## config.mk

```make
export PLATFORM = asap7
export DESIGN_NAME = cache_control
export DESIGN_NICKNAME = d
export VERILOG_FILES = /design/src/rtl/lc3b_types.sv /design/src/rtl/cache_control.sv
export SDC_FILE = /design/constraint.sdc
export NUM_CORES = 1
export LEC_CHECK = 0
export BUFFER_PORTS_ARGS = -buffer_cell BUFx4_ASAP7_75t_R
export CORE_MARGIN = 2.5
export CORE_UTILIZATION = 29
export CORNER = TC
export DETAILED_ROUTE_END_ITERATION = 10
export PLACE_DENSITY = 0.67
export SLEW_MARGIN = 20
export SYNTH_ARGS = -nofsm -noshare
export SYNTH_HDL_FRONTEND = slang
export SYNTH_SLANG_ARGS = --single-unit
```

## constraint.sdc

```tcl
# times in ps, capacitances in fF
create_clock -name clk -period 269 [get_ports clk]
set_clock_uncertainty 20 [all_clocks]
set_input_delay 13.45 -clock clk [delete_from_list [all_inputs] [get_ports clk]]
set_output_delay 13.45 -clock clk [all_outputs]
set_load 0.5 [all_outputs]
```

## src/rtl/lc3b_types.sv

```systemverilog
// ============================================================================
// lc3b_types : shared L1 cache geometry types and controller state encoding
// Revision   : 1.0
// ============================================================================
`default_nettype none

package lc3b_types;

  localparam int C_TAG_W   = 9;
  localparam int C_INDEX_W = 3;
  localparam int C_LINE_W  = 128;

  typedef logic [C_TAG_W-1:0]   lc3b_tag;
  typedef logic [C_INDEX_W-1:0] lc3b_c_index;
  typedef logic [C_LINE_W-1:0]  lc3b_c_line;

  typedef enum logic [1:0] {
    S_IDLE      = 2'd0,
    S_WRITEBACK = 2'd1,
    S_ALLOCATE  = 2'd2
  } cache_state_t;

endpackage

`default_nettype wire

```

## src/rtl/cache_control.sv

```systemverilog
// ============================================================================
// cache_control : sequencing FSM for the 2-way set-associative L1 cache
// Revision      : 1.0
// ============================================================================
`default_nettype none

module cache_control
  import lc3b_types::*;
(
  input  logic clk,
  input  logic reset,
  input  logic mem_read,
  input  logic mem_write,
  input  logic hit,
  input  logic way_hit,
  input  logic lru_out,
  input  logic valid0,
  input  logic valid1,
  input  logic dirty0,
  input  logic dirty1,
  input  logic pmem_resp,
  output logic mem_resp,
  output logic pmem_read,
  output logic pmem_write,
  output logic pmem_addr_sel,
  output logic way_sel,
  output logic load_data,
  output logic load_tag,
  output logic load_valid,
  output logic load_dirty,
  output logic load_lru,
  output logic dirty_in,
  output logic lru_in,
  output logic datain_sel
);

  cache_state_t state;
  cache_state_t state_next;
  logic         victim;
  logic         request;
  logic         victim_dirty;

  assign request      = mem_read | mem_write;
  assign victim_dirty = lru_out ? (valid1 & dirty1) : (valid0 & dirty0);

  // The victim is latched once at miss detection and held for the whole miss.
  always_ff @(posedge clk) begin
    if (reset) begin
      state  <= S_IDLE;
      victim <= 1'b0;
    end else begin
      state <= state_next;
      if (state == S_IDLE && request && !hit) begin
        victim <= lru_out;
      end
    end
  end

  always_comb begin
    state_next    = state;
    mem_resp      = 1'b0;
    pmem_read     = 1'b0;
    pmem_write    = 1'b0;
    pmem_addr_sel = 1'b0;
    way_sel       = 1'b0;
    load_data     = 1'b0;
    load_tag      = 1'b0;
    load_valid    = 1'b0;
    load_dirty    = 1'b0;
    load_lru      = 1'b0;
    dirty_in      = 1'b0;
    lru_in        = 1'b0;
    datain_sel    = 1'b0;

    // Outputs stay quiet during reset so no array write can slip through.
    if (!reset) begin
      unique case (state)
        S_IDLE: begin
          if (request) begin
            if (hit) begin
              mem_resp = 1'b1;
              load_lru = 1'b1;
              lru_in   = ~way_hit;
              if (mem_write) begin
                way_sel    = way_hit;
                load_data  = 1'b1;
                load_dirty = 1'b1;
                dirty_in   = 1'b1;
              end
            end else begin
              state_next = victim_dirty ? S_WRITEBACK : S_ALLOCATE;
            end
          end
        end
        S_WRITEBACK: begin
          pmem_write    = 1'b1;
          pmem_addr_sel = 1'b1;
          way_sel       = victim;
          if (pmem_resp) begin
            state_next = S_ALLOCATE;
          end
        end
        S_ALLOCATE: begin
          pmem_read = 1'b1;
          way_sel   = victim;
          if (pmem_resp) begin
            load_data  = 1'b1;
            datain_sel = 1'b1;
            load_tag   = 1'b1;
            load_valid = 1'b1;
            load_dirty = 1'b1;
            state_next = S_IDLE;
          end
        end
        default: state_next = S_IDLE;
      endcase
    end
  end

endmodule

`default_nettype wire

```

==> results of run 1 <==
==> power by group <==
part	internal (W)	switching [W]
Sequential	0.0000148	0.00000131
Clock	0.0000148	0.00000749
Combinational	0.0000145	0.00000796
Total	0.0000441	0.0000168
==> worst min-delay path, stage by stage <==
cell and delay [ps]:
BUFx4 22, NOR2x1 9, OA211x2 30
==> per-layer routing <==
layer	up-vias	routed length, um	global-route usage, %
M1	207	-	-
M2	236	52	4.18
M3	35	54	3.68
M4	6	40	3.90
M5	0	8	0.768
M6	0	0	0
M7	-	0	0
==> cells in the final DEF, fill, tap and decap left out <==
cell and count:
AND5x2 1, INVx1 7, BUFx2 8, BUFx3 4
NAND2x2 1, AO21x1 2, AND5x1 2, DFFHQNx2 1
INVx5 1, OR3x1 3, OR5x1 1, AO21x2 1
AND4x1 1, DFFHQNx1 2, AOI21x1 1, AO221x1 1
NAND2x1 2, AND2x2 2, AND3x1 2, AND3x2 1
OA211x2 3, BUFx4 24, NOR2x1 2
==> cell type report <==
type | count | area, sq um
tap | 28 | 0.816
timing repair buffer | 32 | 3.09
inverter | 8 | 0.408
multi-input combinational | 26 | 2.84
clock buffer | 4 | 0.292
fill | 100 | 6.97
sequential | 3 | 0.889
==> flip-flops by register name (all words and copies together), names as in the netlist <==
name,count
state,2
victim,1
==> through the flow <==
step	power (W)	cell area [sq um]	setup slack, ps	instances	hold slack [ps]
after floorplan	0.0000277	4.87	69.3	44	-11.8
after global placement	0.0000363	7.48	41.9	90	14.0
after detailed placement	0.0000364	7.48	40.9	90	13.4
after CTS	0.0000594	8.00	5.84	97	0.648
after global routing	0.0000635	8.34	3.74	101	9.37
final	0.0000609	8.34	10.3	101	9.19
==> final timing paths <==
check / start / end / slack, ps / depth (start not counted)
worst max-delay path: state[1] / way_sel / 10 / 5
worst max register to register: state[0] / state[1] / 33 / 6
worst min-delay path: pmem_resp / state[0] / 9 / 3
worst min register to register: victim / victim / 63 / 2
==> what timing repair did <==
action,4_1_cts,5_1_grt
setup endpoints to repair,1,1
hold endpoints to repair,1,1
cloned,0,0
setup buffers,0,3
hold buffers,3,1
resized for setup,1,0
==> logic make-up (layout without fill, tap and decap cells) <==
kind of cell	Yosys count	in the layout	share of synthesized area [%]
simple gates	18	18	40.1
buf+inv	15	44	23.7
flops	3	3	18.0
compound gates	8	8	18.3
==> flow_summary.yaml, run 1 <==
clocking:
  clk_pin_slew_ps: 10
  cts_root_buffer: "BUFx2"
  insertion_delay_ps: 35
  cts_buffers: 3
  clk_path_buf_depth: 2
  cts_tree: "done"
  clkSinkCount: 3
  h-tree-depth: 1
grt:
  overflow: 0
  grtUsageTotal_pct: 2.47
  grt_max_degree: 10
  first_global_vias: 478
  grt_first_pass_wirelength_um: 237
synthesis:
  yosysMostFrequentCell: "INVx1"
  ys_types: 22
  syn-num-nets: 56
  postSynthAreaPerCell_sq_um: 0.111
  ys_ff_latch: 3
  synth_cells: 44
  yosysTopAreaCell: "DFFHQNx1"
  yosysSeqAreaShare_pct: 18.0
  synthFlopType: "DFFHQNx1"
  yosysWarningCount: 1
  synth_top_cell_area_share_pct: 18.0
  synth.area.top_cells: "DFFHQNx1 18%, BUFx2 7.5%, OA211x2 7.2%"
  synth_common_cells: "7 x INVx1, 5 x BUFx2, 3 x DFFHQNx1, 3 x OA211x2, 3 x OR3x1"
  syn_area_sq_um: 4.87
  async_flop_share_pct: 0
worst_hold_path:
  hold_class: "in2reg"
run:
  cap_violations: 0
setup_path:
  worstSetupPathType: "reg2out"
  cp_num_buf_inv: 2
  critPathTopFamily: "flip-flops"
  critPathSlowestCell: "DFFHQNx2"
  cp_cell_sequence: "BUFx3 -> NAND2x2 -> AO21x1 -> OA211x2 -> BUFx4"
  end_kind: "output port"
  crit_fanout: 8
  start_kind: "flop"
  arrival_ps: 225
  crit_path_max_incr_delay_ps: 70
  crit_required_ps: 236
timing:
  setup_viol: 0
  timing.fmax_mhz: 3860
  worst_pin_slew_ps: 50.3
  finalHoldViolCount: 0
  maxSlewViolCount: 0
  tns_ps: 0
  period_minus_slack_ps: 259
  rsz0062_at_grt: "no"
  finalCritPeriodShare_pct: 96.2
  relSlewSlack_pct: 84.3
pwr:
  p_per_area_nw_per_um2: 7300
  p_leak_nw: 8.69
  vdd_drop_max_v: 0.00162
die:
  die-area_sq_um: 82.8
  die_w_um: 9.10
  core-area_sq_um: 15.3
  placementRows: 14
  start_util_pct: 31.8
  ios: 25
  die_y_um: 9.10
placement:
  post-dp-hpwl_um: 135
  io_buffers: 24
  routabilityCongestion: 0.495
route:
  drt-pass1-iter-count: 2
  vias: 484
  antenna_left: 0
  drt_wl_total_um: 156
  via_per_inst: 4.79
  dr.first_iter.drc_count: 17
  drc: 0
  wl_per_cell_um: 1.54
final_layout:
  final_util_pct: 54.5
  antenna_cells: 0
  drive_gt1_share_pct: 64.4
  nNetsFinal: 86
  areaGrowthSynthToFinish_pct: 71.2
outcome:
  status: "complete, no violations"
(Power assumes the default switching activity.)
==> inputs of run 2 (changes only) <==
CTS_BUF_LIST = BUFx4_ASAP7_75t_R   (was default)
SLEW_MARGIN = 40   (was 20)
==> flow_summary.yaml, run 2 (synthesis results as in run 1) <==
route:
  drt-pass1-iter-count: 2
  antenna_left: 0
  vias: 494
  drt_wl_total_um: 158
  dr.first_iter.drc_count: 23
  via_per_inst: 4.84
  drc: 0
  wl_per_cell_um: 1.55
clocking:
  clk_path_buf_depth: 2
  cts_buffers: 3
  h-tree-depth: 1
  insertion_delay_ps: 44
  clkSinkCount: 3
  cts_root_buffer: "BUFx4"
  cts_tree: "done"
  clk_pin_slew_ps: 11
outcome:
  violations: "hold timing"
  status: "finished with violations"
setup_path:
  critical_path.startpoint: "state[1]"
  worstSetupPathType: "reg2out"
  cp_cell_sequence: "AND5x1 -> AO21x1 -> OA211x2 -> BUFx4"
  rr_startpoint: "state[0]"
  start_kind: "flop"
  reg2reg_to: "state[1]"
  reg2reg_depth: 6
  crit_path_max_incr_delay_ps: 71
  rrSetupSlack_ps: 42
  arrival_ps: 231
  end_kind: "output port"
  critPathSlowestCell: "DFFHQNx2"
  crit_path_end: "way_sel"
  path_depth: 4
  crit_fanout: 6
  cp_num_buf_inv: 1
  critPathTopFamily: "flip-flops"
  crit_required_ps: 236
final_layout:
  final_area_sq_um: 8.60
  largest_reg_flops: 2
  mostFrequentLayoutCells: "28 x BUFx4, 7 x INVx1, 4 x BUFx2, 4 x BUFx3"
  reg_top3: "state: 2 flops, victim: 1 flops"
  nNetsFinal: 87
  n_fill_cell: 101
  final_util_pct: 56.2
  seq_area_sq_um: 0.889
  regMostFlops: "state"
  final_common_cell: "BUFx4"
  multi_input_area_sq_um: 2.84
  antenna_cells: 0
  drive_gt1_share_pct: 64.9
  areaGrowthSynthToFinish_pct: 76.6
timing:
  finalHoldViolCount: 1
  tns_ps: 0
  holdWs_ps: -0.0898
  worst_pin_slew_ps: 46.5
  rsz0062_at_grt: "no"
  finalCritPeriodShare_pct: 98.2
  period_minus_slack_ps: 264
  relSlewSlack_pct: 85.5
  maxSlewViolCount: 0
  setup_viol: 0
  timing.fmax_mhz: 3790
die:
  die_y_um: 9.10
  placementRows: 14
  die_w_um: 9.10
  ios: 25
  start_util_pct: 31.8
  die-area_sq_um: 82.8
  core-area_sq_um: 15.3
placement:
  post-dp-hpwl_um: 135
  placed_area_sq_um: 7.48
  routabilityCongestion: 0.495
  io_buffers: 24
pwr:
  total_power_w: 0.0000733
  p_per_area_nw_per_um2: 8520
  p_leak_nw: 9.24
  vdd_drop_max_v: 0.00185
grt:
  overflow: 0
  grt_max_degree: 8
  first_global_vias: 510
  grtUsageTotal_pct: 2.57
  grt_first_pass_wirelength_um: 249
worst_hold_path:
  hold_class: "in2reg"
  hold_depth: 3
run:
  cap_violations: 0
-- run 2: area by class of cell --
type | count | area share, %
well taps | 28 | 9.49
multi-input cells | 26 | 33.1
clock buffers | 4 | 4.75
repair buffers | 33 | 37.6
flip-flops and latches | 3 | 10.3
inverters | 8 | 4.75
-- run 2: what timing repair did --
item | 4_1_cts | 5_1_grt
setup buffers | 2 | 2
hold buffers | 4 | 0
endpoints found under the setup margin | 1 | 7
resized for setup | 1 | 0
endpoints found under the hold margin | 2 | 0
pin swaps | 0 | 0
-- run 2: power by group --
part / total [W] / switching, W / internal, W
clock network: 0.0000340 / 0.00000779 / 0.0000263
logic: 0.0000234 / 0.00000830 / 0.0000150
registers: 0.0000159 / 0.00000114 / 0.0000148
total: 0.0000733 / 0.0000172 / 0.0000561
-- run 2: worst min-delay path, delay by kind of cell --
kind,cells,cell delay (ps)
AO/OA/AOI/OAI,1,30
buffers and inverters,1,22
AND/OR/NAND/NOR,1,9
-- run 2: worst min-delay path by stage --
stage                          from  endpoint
after floorplan               reset  state[1]
after detailed placement      reset  state[1]
after CTS                 pmem_resp  state[0]
after global routing      pmem_resp  state[0]
after global placement        reset  state[1]
final                     pmem_resp  state[0]
-- run 2: metrics by stage --
| step | worst slack, ps | instances |
|---|---|---|
| 2_1_floorplan | 69.3 | 44 |
| 3_3_place_gp | 41.9 | 90 |
| 3_5_place_dp | 40.9 | 90 |
| 4_1_cts | 3.19 | 100 |
| 5_1_grt | 0.631 | 102 |
| 6_report | 4.90 | 102 |
-- run 2: routing by layer --
metal  global-route usage, %  routed length, um
M4                      4.00                 40
M5                     0.768                  8
M2                      4.18                 52
M7                         0                  0
M3                      4.02                 57
M6                         0                  0
==> inputs of run 3 (changes only) <==
REMOVE_ABC_BUFFERS = 1   (was default)
==> flow_summary.yaml, run 3 (synthesis results as in run 1) <==
clocking:
  clk_path_buf_depth: 2
  cts_root_buffer: "BUFx4"
  cts_tree: "done"
  clkSinkCount: 3
  insertion_delay_ps: 44
  cts_buffers: 3
  clk_pin_slew_ps: 10
  h-tree-depth: 1
route:
  dr.first_iter.drc_count: 21
  antenna_left: 0
  via_per_inst: 4.85
  wl_per_cell_um: 1.53
  drc: 0
  drt-pass1-iter-count: 2
  vias: 485
  drt_wl_total_um: 153
  route.m4.wl_um: 33
  wl_m2_um: 42
  dr_wl_m3_um: 60
final_layout:
  largest_reg_flops: 2
  reg_top3: "state: 2 flops, victim: 1 flops"
  fin_cells: 100
  mostFrequentLayoutCells: "28 x BUFx4, 7 x INVx1, 4 x BUFx2"
  regMostFlops: "state"
  areaGrowthSynthToFinish_pct: 71.8
  drive_gt1_share_pct: 63.9
  nNetsFinal: 85
  final_common_cell: "BUFx4"
  antenna_cells: 0
  final_util_pct: 54.7
  n_fill_cell: 88
setup_path:
  crit_fanout: 6
  reg2reg_to: "state[1]"
  end_kind: "output port"
  crit_required_ps: 236
  arrival_ps: 229
  rrSetupSlack_ps: 37
  start_kind: "flop"
  critical_path.startpoint: "state[1]"
  rr_startpoint: "state[0]"
  worstSetupPathType: "reg2out"
  reg2reg_depth: 6
  crit_path_end: "way_sel"
timing:
  relSlewSlack_pct: 85.4
  maxSlewViolCount: 0
  rsz0062_at_grt: "no"
  setup_viol: 0
  timing.fmax_mhz: 3810
  tns_ps: 0
  finalHoldViolCount: 0
  period_minus_slack_ps: 263
  worst_pin_slew_ps: 46.7
  finalCritPeriodShare_pct: 97.6
placement:
  routabilityCongestion: 0.483
  dp_cells: 90
  post-dp-hpwl_um: 132
  io_buffers: 24
grt:
  grtUsageTotal_pct: 2.41
  grt_first_pass_wirelength_um: 240
  grt_max_degree: 9
  first_global_vias: 510
  overflow: 0
worst_hold_path:
  hold_start: "pmem_resp"
  hold_class: "in2reg"
die:
  die_y_um: 9.10
  start_util_pct: 31.8
  die-area_sq_um: 82.8
  placementRows: 14
  die_w_um: 9.10
  core-area_sq_um: 15.3
  ios: 25
pwr:
  p_per_area_nw_per_um2: 8520
  vdd_drop_max_v: 0.00151
  p_leak_nw: 8.74
run:
  cap_violations: 0
outcome:
  status: "complete, no violations"
run 3: cell count changes in the layout (fill, tap and decap cells not counted), sizes merged:
cell  previous run  this run
BUF             37        35
run 3: how the worst min path moves through the flow:
| stage | to | cells after the start |
|---|---|---|
| 5_1_grt | state[0] | 3 |
| 6_report | state[0] | 3 |
| 2_1_floorplan | state[1] | 1 |
| 3_5_place_dp | state[1] | 2 |
| 3_3_place_gp | state[1] | 2 |
| 4_1_cts | state[0] | 3 |
run 3: timing repair:
| action | CTS | global route |
|---|---|---|
| hold buffers | 4 | 0 |
| setup buffers | 2 | 0 |
| setup endpoints to repair | 1 | 0 |
| gates resized for setup | 1 | 0 |
| hold endpoints to repair | 2 | 0 |
run 3: through the flow:
step	setup slack, ps	hold slack, ps	total power [W]	instance area (sq um)
2_1_floorplan	49.7	-11.8	0.0000254	4.13
3_3_place_gp	41.3	14.4	0.0000364	7.48
3_5_place_dp	39.0	13.2	0.0000364	7.48
4_1_cts	6.79	0.493	0.0000716	8.37
5_1_grt	1.47	1.54	0.0000734	8.37
6_report	6.48	0.999	0.0000713	8.37
run 3: report_power, final:
group          leakage, nW  internal [W]  switching, W
combinational         7.54     0.0000141    0.00000814
sequential           0.724     0.0000148    0.00000108
clock                0.477     0.0000262    0.00000693
total                 8.74     0.0000551     0.0000162
run 3: layout make-up:
type	instances	area [sq um]	area share (%)
multi-input cells	26	2.84	34.0
well taps	28	0.816	9.76
inverters	8	0.408	4.88
repair buffers	31	3.00	35.9
clock buffers	4	0.408	4.88
flip-flops and latches	3	0.889	10.6
run 3: worst max-delay path, cell delays in order, from the launching register on:
cell	delay (ps)
DFFHQNx2	66
BUFx3	25
NAND2x2	10
AO21x1	21
OA211x2	36
BUFx4	26
run 3: metal layers:
metal | up-vias | track usage (%) | part of all wire, %
M7 | - | 0 | 0
M6 | 0 | 0 | 0
M5 | 0 | 1.08 | 9.8
M4 | 15 | 3.55 | 22
M3 | 42 | 4.18 | 39
M2 | 223 | 3.35 | 27
M1 | 205 | - | -
